--- config.mk ---
export PLATFORM = ihp-sg13g2
export DESIGN_NAME = disp_scan_flat
export DESIGN_NICKNAME = d
export VERILOG_FILES = /design/src/rtl/disp_scan_pkg.sv /design/src/rtl/disp_scan_if.sv /design/src/rtl/disp_scan_timer.sv /design/src/rtl/disp_scan.sv /design/src/flat_wrapper.sv
export SDC_FILE = /design/constraint.sdc
export NUM_CORES = 1
export LEC_CHECK = 0
export BUFFER_PORTS_ARGS = -buffer_cell sg13g2_buf_4
export CAP_MARGIN = 40
export CORE_MARGIN = 20
export CORE_UTILIZATION = 45
export CTS_CLUSTER_DIAMETER = 40
export CTS_CLUSTER_SIZE = 7
export DETAILED_ROUTE_END_ITERATION = 8
export PLACE_DENSITY = 0.75
export SYNTH_ARGS = -nofsm -noshare
export SYNTH_HDL_FRONTEND = slang
export SYNTH_SLANG_ARGS = --single-unit
--- constraint.sdc ---
create_clock -name clock -period 1.6 [get_ports clock]
set_input_delay 0 -clock clock [delete_from_list [all_inputs] [get_ports clock]]
set_output_delay 0 -clock clock [all_outputs]
set_load 0.02 [all_outputs]
--- src/rtl/disp_scan_pkg.sv ---
// Shared types and constants for the eight-digit scan stage.
// Cathode vectors are ordered {g,f,e,d,c,b,a}.
package disp_pkg;

    localparam int N_DIG = 8;

    typedef logic [6:0] seg_t;

    typedef enum logic [1:0] {
        IDLE,
        BLANK,
        ON
    } scan_state_t;

    localparam seg_t SEG_OFF = 7'h7F;

endpackage

--- src/rtl/disp_scan_if.sv ---
// Segment inputs from ctrl and multiplexed
// display pins of the scan stage.
interface disp_scan_if;
    import disp_pkg::*;

    logic       en;
    logic [7:0] a;
    logic [7:0] b;
    logic [7:0] c;
    logic [7:0] d;
    logic [7:0] e;
    logic [7:0] f;
    logic [7:0] g;
    logic [7:0] dp;
    logic [7:0] an_n;
    seg_t       seg_n;
    logic       dp_n;
    logic [2:0] idx;
    logic       frame;

    modport master (
        output en, a, b, c, d, e, f, g, dp,
        input  an_n, seg_n, dp_n, idx, frame
    );

    modport slave (
        input  en, a, b, c, d, e, f, g, dp,
        output an_n, seg_n, dp_n, idx, frame
    );

endinterface

--- src/rtl/disp_scan_timer.sv ---
// Phase counter: done flags the last cycle of a
// phase of len_i cycles, then restarts from zero.
module scan_timer #(
    parameter int W = 1
) (
    input  logic         clk,
    input  logic         rst_n,
    input  logic         clr_i,
    input  logic [W-1:0] len_i,
    output logic         done_o
);

    logic [W-1:0] cnt_q;
    logic [W-1:0] cnt_d;

    assign done_o = (cnt_q == len_i - W'(1));

    always_comb begin
        cnt_d = cnt_q + W'(1);
        if (clr_i || done_o) begin
            cnt_d = '0;
        end
    end

    always_ff @(posedge clk or negedge rst_n) begin
        if (!rst_n) begin
            cnt_q <= '0;
        end else begin
            cnt_q <= cnt_d;
        end
    end

endmodule

--- src/rtl/disp_scan.sv ---
// Eight-digit scan: a blank gap then a lit slot per
// digit, cathodes latched once per slot.
module disp_scan #(
    parameter int DIV     = 100000,
    parameter int BLANK   = 1000,
    parameter bit SEG_INV = 1'b1
) (
    input  logic        clock,
    input  logic        reset,
    disp_scan_if.slave  bus
);
    import disp_pkg::*;

    localparam int LMAX = (DIV > BLANK) ? DIV : BLANK;
    localparam int CW   = $clog2(LMAX + 1);

    localparam seg_t SEG_DARK = SEG_INV ? SEG_OFF : 7'h00;
    localparam logic DP_DARK  = SEG_INV;

    scan_state_t state_q;
    scan_state_t state_d;
    logic [2:0]  idx_q;
    logic [2:0]  idx_d;
    logic [7:0]  an_q;
    logic [7:0]  an_d;
    seg_t        seg_q;
    seg_t        seg_d;
    logic        dp_q;
    logic        dp_d;
    logic        frame_q;
    logic        frame_d;
    logic        load;
    logic        dark;
    logic        clr;
    logic        done;
    logic [CW-1:0] len;

    assign len = (state_q == disp_pkg::ON)
               ? CW'(DIV) : CW'(BLANK);
    assign clr = !bus.en || (state_q == disp_pkg::IDLE);

    scan_timer #(
        .W (CW)
    ) u_timer (
        .clk    (clock),
        .rst_n  (reset),
        .clr_i  (clr),
        .len_i  (len),
        .done_o (done)
    );

    always_comb begin
        state_d = state_q;
        idx_d   = idx_q;
        frame_d = 1'b0;
        load    = 1'b0;
        dark    = 1'b0;
        if (!bus.en) begin
            state_d = disp_pkg::IDLE;
            idx_d   = '0;
            dark    = 1'b1;
        end else begin
            unique case (state_q)
                disp_pkg::IDLE: begin
                    idx_d = '0;
                    dark  = 1'b1;
                    if (BLANK == 0) begin
                        state_d = disp_pkg::ON;
                        load    = 1'b1;
                    end else begin
                        state_d = disp_pkg::BLANK;
                    end
                end
                disp_pkg::BLANK: begin
                    if (done) begin
                        state_d = disp_pkg::ON;
                        load    = 1'b1;
                    end
                end
                disp_pkg::ON: begin
                    if (done) begin
                        idx_d   = idx_q + 3'd1;
                        frame_d = (idx_q == 3'd7);
                        if (BLANK == 0) begin
                            load = 1'b1;
                        end else begin
                            state_d = disp_pkg::BLANK;
                            dark    = 1'b1;
                        end
                    end
                end
                default: begin
                    state_d = disp_pkg::IDLE;
                    idx_d   = '0;
                    dark    = 1'b1;
                end
            endcase
        end

        an_d  = an_q;
        seg_d = seg_q;
        dp_d  = dp_q;
        if (dark) begin
            an_d  = 8'hFF;
            seg_d = SEG_DARK;
            dp_d  = DP_DARK;
        end
        // Slot entry: the only point cathodes follow the inputs
        if (load) begin
            an_d  = ~(8'h01 << idx_d);
            seg_d = {bus.g[idx_d], bus.f[idx_d],
                     bus.e[idx_d], bus.d[idx_d],
                     bus.c[idx_d], bus.b[idx_d],
                     bus.a[idx_d]} ^ {7{SEG_INV}};
            dp_d  = bus.dp[idx_d] ^ SEG_INV;
        end
    end

    always_ff @(posedge clock or negedge reset) begin
        if (!reset) begin
            state_q <= disp_pkg::IDLE;
            idx_q   <= '0;
            an_q    <= 8'hFF;
            seg_q   <= SEG_DARK;
            dp_q    <= DP_DARK;
            frame_q <= 1'b0;
        end else begin
            state_q <= state_d;
            idx_q   <= idx_d;
            an_q    <= an_d;
            seg_q   <= seg_d;
            dp_q    <= dp_d;
            frame_q <= frame_d;
        end
    end

    assign bus.an_n  = an_q;
    assign bus.seg_n = seg_q;
    assign bus.dp_n  = dp_q;
    assign bus.idx   = idx_q;
    assign bus.frame = frame_q;

endmodule

--- src/flat_wrapper.sv ---
// flat-port wrapper written by rule: the top's interface ports become plain ports
module disp_scan_flat import disp_pkg::*;
#(
    parameter int DIV     = 100000,
    parameter int BLANK   = 1000,
    parameter bit SEG_INV = 1'b1
)
  (clock, reset, bus_en, bus_a, bus_b, bus_c, bus_d, bus_e, bus_f, bus_g, bus_dp, bus_an_n, bus_seg_n, bus_dp_n, bus_idx, bus_frame);
  disp_scan_if bus_i ();
  input  logic clock;
  input  logic reset;
  input wire logic [$bits(bus_i.en)-1:0] bus_en;
  input wire logic [$bits(bus_i.a)-1:0] bus_a;
  input wire logic [$bits(bus_i.b)-1:0] bus_b;
  input wire logic [$bits(bus_i.c)-1:0] bus_c;
  input wire logic [$bits(bus_i.d)-1:0] bus_d;
  input wire logic [$bits(bus_i.e)-1:0] bus_e;
  input wire logic [$bits(bus_i.f)-1:0] bus_f;
  input wire logic [$bits(bus_i.g)-1:0] bus_g;
  input wire logic [$bits(bus_i.dp)-1:0] bus_dp;
  output wire logic [$bits(bus_i.an_n)-1:0] bus_an_n;
  output wire logic [$bits(bus_i.seg_n)-1:0] bus_seg_n;
  output wire logic [$bits(bus_i.dp_n)-1:0] bus_dp_n;
  output wire logic [$bits(bus_i.idx)-1:0] bus_idx;
  output wire logic [$bits(bus_i.frame)-1:0] bus_frame;
  assign bus_i.en = bus_en;
  assign bus_i.a = bus_a;
  assign bus_i.b = bus_b;
  assign bus_i.c = bus_c;
  assign bus_i.d = bus_d;
  assign bus_i.e = bus_e;
  assign bus_i.f = bus_f;
  assign bus_i.g = bus_g;
  assign bus_i.dp = bus_dp;
  assign bus_an_n = bus_i.an_n;
  assign bus_seg_n = bus_i.seg_n;
  assign bus_dp_n = bus_i.dp_n;
  assign bus_idx = bus_i.idx;
  assign bus_frame = bus_i.frame;
  disp_scan #(.DIV(DIV), .BLANK(BLANK), .SEG_INV(SEG_INV)) u_core (.clock(clock), .reset(reset), .bus(bus_i));
endmodule
# [Yosys cells after proc, flatten, opt, wreduce, memory -nomap -nowiden]
# Cells that the tools add are included.
[classes] magnitude_cmp=1 n_shift=1 add_sub_neg=3 n_eq_ne=6 reduce_logical=6 n_mux=39 n_bitwise=3
[op_table] operator="17-bit 2-to-1 mux" n=2
[op_table] operator="1-bit binary-select mux with 3-bit select" n=8
[op_table] operator="17-bit by 1-bit adder with 17-bit output (second input constant)" n=1
[op_table] operator="17-bit == test" n=1
[op_table] operator="1-bit 2-to-1 mux" n=17
[op_table] operator="17-bit by 1-bit subtractor with 17-bit output (second input constant)" n=1
[op_table] operator="8-bit 2-to-1 mux" n=2
[op_table] operator="7-bit 2-to-1 mux" n=2
[op_table] operator="8-bit inverter" n=1
[op_table] operator="1-bit by 3-bit << shifter with 8-bit output (first input constant)" n=1
[op_table] operator="7-bit inverter" n=1
[op_table] operator="2-bit 2-to-1 mux" n=3
[op_table] operator="3-bit 2-to-1 mux" n=2
[op_table] operator="3-bit != test (second input constant)" n=2
[op_table] operator="2-bit one-hot mux with 3 select lines" n=1
[op_table] operator="3-bit one-hot mux with 2 select lines" n=1
[op_table] operator="3-bit by 4-bit < comparator with 1-bit output (second input constant)" n=1
[op_table] operator="3-bit by 1-bit adder with 3-bit output (second input constant)" n=1
[op_table] operator="3-bit == test (second input constant)" n=1
[op_table] operator="2-bit by 1-bit == test with 1-bit output (second input constant)" n=1
[op_table] operator="2-bit == test (second input constant)" n=1
[op_table] operator="2-bit zero test" n=1
[op_table] operator="1-bit logical OR" n=2
[op_table] operator="1-bit one-hot mux with 2 select lines" n=1
[op_table] operator="4 further kinds" n=4
[totals] register_bits=39 wordCells=66 out_inout_bits=20

# [Longest topological paths before layout]
[depth] word_depth=11 ltp_mapped=12 mapped_depth_nobuf=8

# [Hierarchy]
# Synthesis repeated with hierarchy kept, for this count alone.
[hier_totals] hier_cells=361 area_unflattened_um2=5332.7
[by_module_without_submodules] module="disp_scan" instances=1 area_each_um2=2709.2 cells_each=188
[by_module_without_submodules] module="scan_timer" instances=1 area_each_um2=2623.6 cells_each=173

# [Worst setup path before layout]
# Ideal clock, no wire load.
[synth_timing] kind="flip-flop to flip-flop" start="register u_core.state_q[1]" end="register u_core.dp_q (netlist: u_core.bus.dp_n)" path_buffers=4 arrival_ns=1.546 path_stages_with_launch=13 slack_ns=-0.073 setup_time_ns=0.126 cell_sequence="dfrbpq_1 > nor2b_2 > nand4_1 > a221oi_1 > buf_2 > mux2_1 > a21o_2 > buf_8 > buf_16 > buf_16 > mux2_1 > nand2_1 > nand3_1"
[synth_via] elab_chain_cells=11 elab_cells_between_ends=18 classes_between="add/sub (1); eq/ne (3); mux (12); bitwise (1); reduce/logical (1)"
[synth_lines] element="start, declared" line_no="disp_scan.sv:20" text="scan_state_t state_q;"
[synth_lines] element="start signal, assigned" line_no="disp_scan.sv:121" text="state_q <= disp_pkg::IDLE;"
[synth_lines] element="start signal, assigned" line_no="disp_scan.sv:128" text="state_q <= state_d;"
[synth_lines] element="2-bit == test" line_no="disp_scan.sv:38, disp_scan.sv:63"
[synth_lines] element="17-bit 2-to-1 mux" line_no="disp_scan.sv:39" text="? CW'(DIV) : CW'(BLANK);"
[synth_lines] element="17-bit by 1-bit subtractor with 17-bit output" line_no="disp_scan_timer.sv:16" text="assign done_o = (cnt_q == len_i - W'(1));"
[synth_lines] element="17-bit == test" line_no="disp_scan_timer.sv:16"
[synth_lines] element="3-bit 2-to-1 mux" line_no="disp_scan.sv:81" text="if (done) begin"
[synth_lines] element="3-bit one-hot mux with 2 select lines" line_no="disp_scan.sv:63" text="unique case (state_q)"
[synth_lines] element="3-bit 2-to-1 mux" line_no="disp_scan.sv:58" text="if (!bus.en) begin"
[synth_lines] element="1-bit binary-select mux with 3-bit select" line_no="disp_scan.sv:115" text="dp_d = bus.dp[idx_d] ^ SEG_INV;"
[synth_lines] element="1-bit 2-to-1 mux (implied by the code)" line_no="disp_scan.sv:115"
[synth_lines] element="1-bit inverter (no source line)"
[synth_lines] element="1-bit 2-to-1 mux" line_no="disp_scan.sv:109" text="if (load) begin"
[synth_lines] element="end signal, assigned" line_no="disp_scan.sv:132" text="dp_q <= dp_d;"
[synth_lines] element="end, declared" line_no="disp_scan.sv:28" text="logic dp_q;"
# Several ways; a longest one is shown, not always the timed one. The select of a mux whose other input is x is not followed.
# A chain may end at the register's enable or synchronous reset.

# [Final worst setup path]
[layout_timing] start="register u_core.state_q[0]" end="register u_core.seg_q[5] (netlist: u_core.bus.seg_n[5])"
[layout_via] elab_chain_cells=11 elab_cells_between_ends=18 classes_between="add/sub (1); eq/ne (3); mux (12); bitwise (1); reduce/logical (1)"
[layout_lines] element="2-bit == test" line_no="disp_scan.sv:38, disp_scan.sv:63"
[layout_lines] element="17-bit 2-to-1 mux" line_no="disp_scan.sv:39"
[layout_lines] element="17-bit by 1-bit subtractor with 17-bit output" line_no="disp_scan_timer.sv:16"
[layout_lines] element="17-bit == test" line_no="disp_scan_timer.sv:16"
[layout_lines] element="3-bit 2-to-1 mux" line_no="disp_scan.sv:81"
[layout_lines] element="3-bit one-hot mux with 2 select lines" line_no="disp_scan.sv:63"
[layout_lines] element="3-bit 2-to-1 mux" line_no="disp_scan.sv:58"
[layout_lines] element="1-bit binary-select mux with 3-bit select" line_no="disp_scan.sv:111" text="seg_d = {bus.g[idx_d], bus.f[idx_d],"
[layout_lines] element="1-bit 2-to-1 mux (implied by the code)" line_no="disp_scan.sv:111"
[layout_lines] element="7-bit inverter (no source line)"
[layout_lines] element="7-bit 2-to-1 mux" line_no="disp_scan.sv:109"
[layout_lines] element="end signal, assigned" line_no="disp_scan.sv:131" text="seg_q <= seg_d;"
[layout_lines] element="end, declared" line_no="disp_scan.sv:26" text="seg_t seg_q;"
# Several ways; a longest one is shown, not always the timed one. The select of a mux whose other input is x is not followed.

==> metrics <==
crit share post-route=104%; Worst EP arrival=1.78 ns; minimum clock period=1.67 ns; max-fanout violation count=0; Design Area, Final=0.00637 mm2; final HPWL from detailed placement=8200 um; Inserted Clock Buffers=9; Pwr Density=306 mW/mm2; Yosys top cell area share=44.8%; # IOs=87; final hold vios=0; crit path cell chain=nand2b_1, nand4_1, buf_1, buf_1, buf_1, buf_1, buf_1, buf_1, a21o_1, nor2_1, and4_1, buf_8, a22oi_1, nand3_1; cell count of the worst hold path=3; initial antenna violation count=0; final-report setup violation count=10; TritonCTS clock tree=built; core area=0.00916 mm2; mapped cell area=0.00427 mm2; largest cells by area after synthesis=dfrbpq_1 (45%), mux2_1 (7.2%), mux4_1 (7.1%), nand2_1 (4.9%), nor2_1 (4.3%); clk buf depth=2; crit path launch type=flop; MaxCap Viol Count=0; worst hold margin=0.0183 ns; # fillers=415; largest net degree at the start of global routing=9; Pleak=0.229 uW; max-slew violations=0; vias in the first global route=2437; syn_area_per_cell=17.5 um2; Die Wd=137 um; unrepaired setup endpoints after global routing=true; Final WS setup=-0.0710 ns; overall routed net length=10500 um; Vias/cell=5.62; initial DRC count=139; # rows=25; Pwr Total=1950 uW; crit path max-delay cell type=dfrbpq_2; most frequent cells in the layout=buf_4 (96), buf_1 (63), dfrbpq_1 (32); peak supply drop=4.31 mV; # DRC=0; failing checks=setup timing; initial core utilization=46.6%; status=finished, violations left; total track usage=7.72%; Finished Layout Cells=417; top sig layer=Metal4; Post-Synthesis Net Count=311; Worst setup EP type=flop; critical path required time=1.71 ns; DR pass1 iterations=4; Mapped Cells=244; P&R area growth vs syn=49.4%; total number of vias=2342; Slew headroom=90.2%; gpl congestion=0.602; die area=0.0189 mm2; Synth cell types=32; Routed Metal2 length=5740 um; yosys warns=1; Slew @ Worst Pin=0.244 ns; Final Core Density=69.6%; Metal4 wire length=386 um; clk_skew=0.00693 ns; grt total ovfl=0; die height=137 um; commonest non-fill, non-tap cell in the layout=buf_4; Metal3 wire length=4320 um; post-placement cell area=0.00581 mm2; clk slew on worst S/H paths=0.04 ns; FMAX=598 MHz; worst min path class=input pin to flop; Num Clock Sinks=39; number of diodes=0; wire per inst=25.1 um; root buffer selected by CTS=buf_4; Nets=479; first-pass GRT wire length=16400 um; IO buf count=86; most frequent CP cell=buf_1; Clock Latency Late Sink=0.23 ns; register area share after synthesis=44.8%; ANT nets after route=0; Main synth FF type=dfrbpq_1; Synth Register Bits=39; largest area contributor in the netlist=dfrbpq_1; htree depth=3; worst r2r path cells=14; share of layout cells above drive strength 1=33.1%; CP max FO=7; Setup CP Type=flop to flop; number of well taps=0; Crit path largest cell delay=0.21 ns; placed cells=372
cell type report:
cell class / instances / area, um2 / area share, %
multi-input combinational: 170 / 2080 / 32.7
timing repair buffer: 167 / 2050 / 32.2
sequential: 39 / 1920 / 30.2
clock buffer: 15 / 174 / 2.73
inverter: 25 / 136 / 2.13
clock inverter: 1 / 5.44 / 0.0854
final timing paths:
| check | start | to | slack [ns] |
|---|---|---|---|
| worst min register to register | u_core.bus.an_n[4] | u_core.bus.an_n[4] | 0.29 |
| max in group asynchronous | reset | u_core.u_timer.cnt_q[10] | 0.74 |
| worst min-delay path | bus_en | u_core.bus.frame | 0.02 |
| worst max-delay path | u_core.state_q[0] | u_core.bus.seg_n[5] | -0.07 |
| worst max register to register | u_core.state_q[0] | u_core.bus.seg_n[5] | -0.07 |
| min in group asynchronous | reset | u_core.u_timer.cnt_q[9] | 0.36 |
per-layer routing:
layer,vias to the layer above,GRT usage [%]
Metal5,-,0
Metal4,0,0.123
Metal3,63,11.3
Metal2,1067,20.7
Metal1,1212,-
report_power, final:
| part | internal [uW] | switching, uW |
|---|---|---|
| logic | 105 | 46.9 |
| registers | 1320 | 1.51 |
| clock network | 250 | 231 |
logic make-up (layout without fill, tap and decap cells):
group                     Yosys count  after routing  share of synthesized area, %
xor gates and xnor gates           19             19                          6.46
AOI/OAI and AO/OA                  29             29                          7.30
and+or+nand+nor                    97             97                          19.6
muxes                              25             25                          14.4
buffers and inverters              35            208                          7.48
DFF                                39             39                          44.8
synthesized netlist by cell type, types with 5 or more instances:
library cell   n
o21ai_1        6
a21o_1         5
a22oi_1       11
nor2_1        25
mux2_1        17
xor2_1         7
nand2_1       29
buf_1          5
nand4_1        5
inv_1         25
xnor2_1       12
mux4_1         8
dfrbpq_1      39
nand3_1       15
a21oi_1        5
registers in the layout, summed over array words and instances, names as in the netlist:
| signal | flops |
|---|---|
| u_core.u_timer.cnt_q | 17 |
| u_core.bus.an_n | 8 |
| u_core.state_q | 2 |
| u_core.bus.frame | 1 |
| u_core.bus.idx | 3 |
| u_core.bus.dp_n | 1 |
| u_core.bus.seg_n | 7 |
per-stage QoR:
step | setup WS (ns) | setup TNS (ns)
floorplan | -0.0292 | -0.195
global placement | -0.0451 | -0.257
detailed placement | -0.0656 | -0.501
CTS | -0.00181 | -0.00204
global route | -0.145 | -1.61
finish | -0.0710 | -0.528
worst max-delay path, delay by kind of cell (launching register included):
kind | cells | cell delay [ns]
simple gates | 5 | 0.61
buf+inv | 7 | 0.56
flops | 1 | 0.21
compound gates | 2 | 0.19
timing repair:
action | in CTS | in global routing
setup endpoints to repair | 11 | 19
gates resized for setup | 10 | 21
hold buffers | 2 | 1
pin swaps | 7 | 24
setup buffers | 16 | 11
gates cloned | 0 | 0
endpoints found under the hold margin | 6 | 1
No activity file was read; power rests on OpenSTA's default activity.
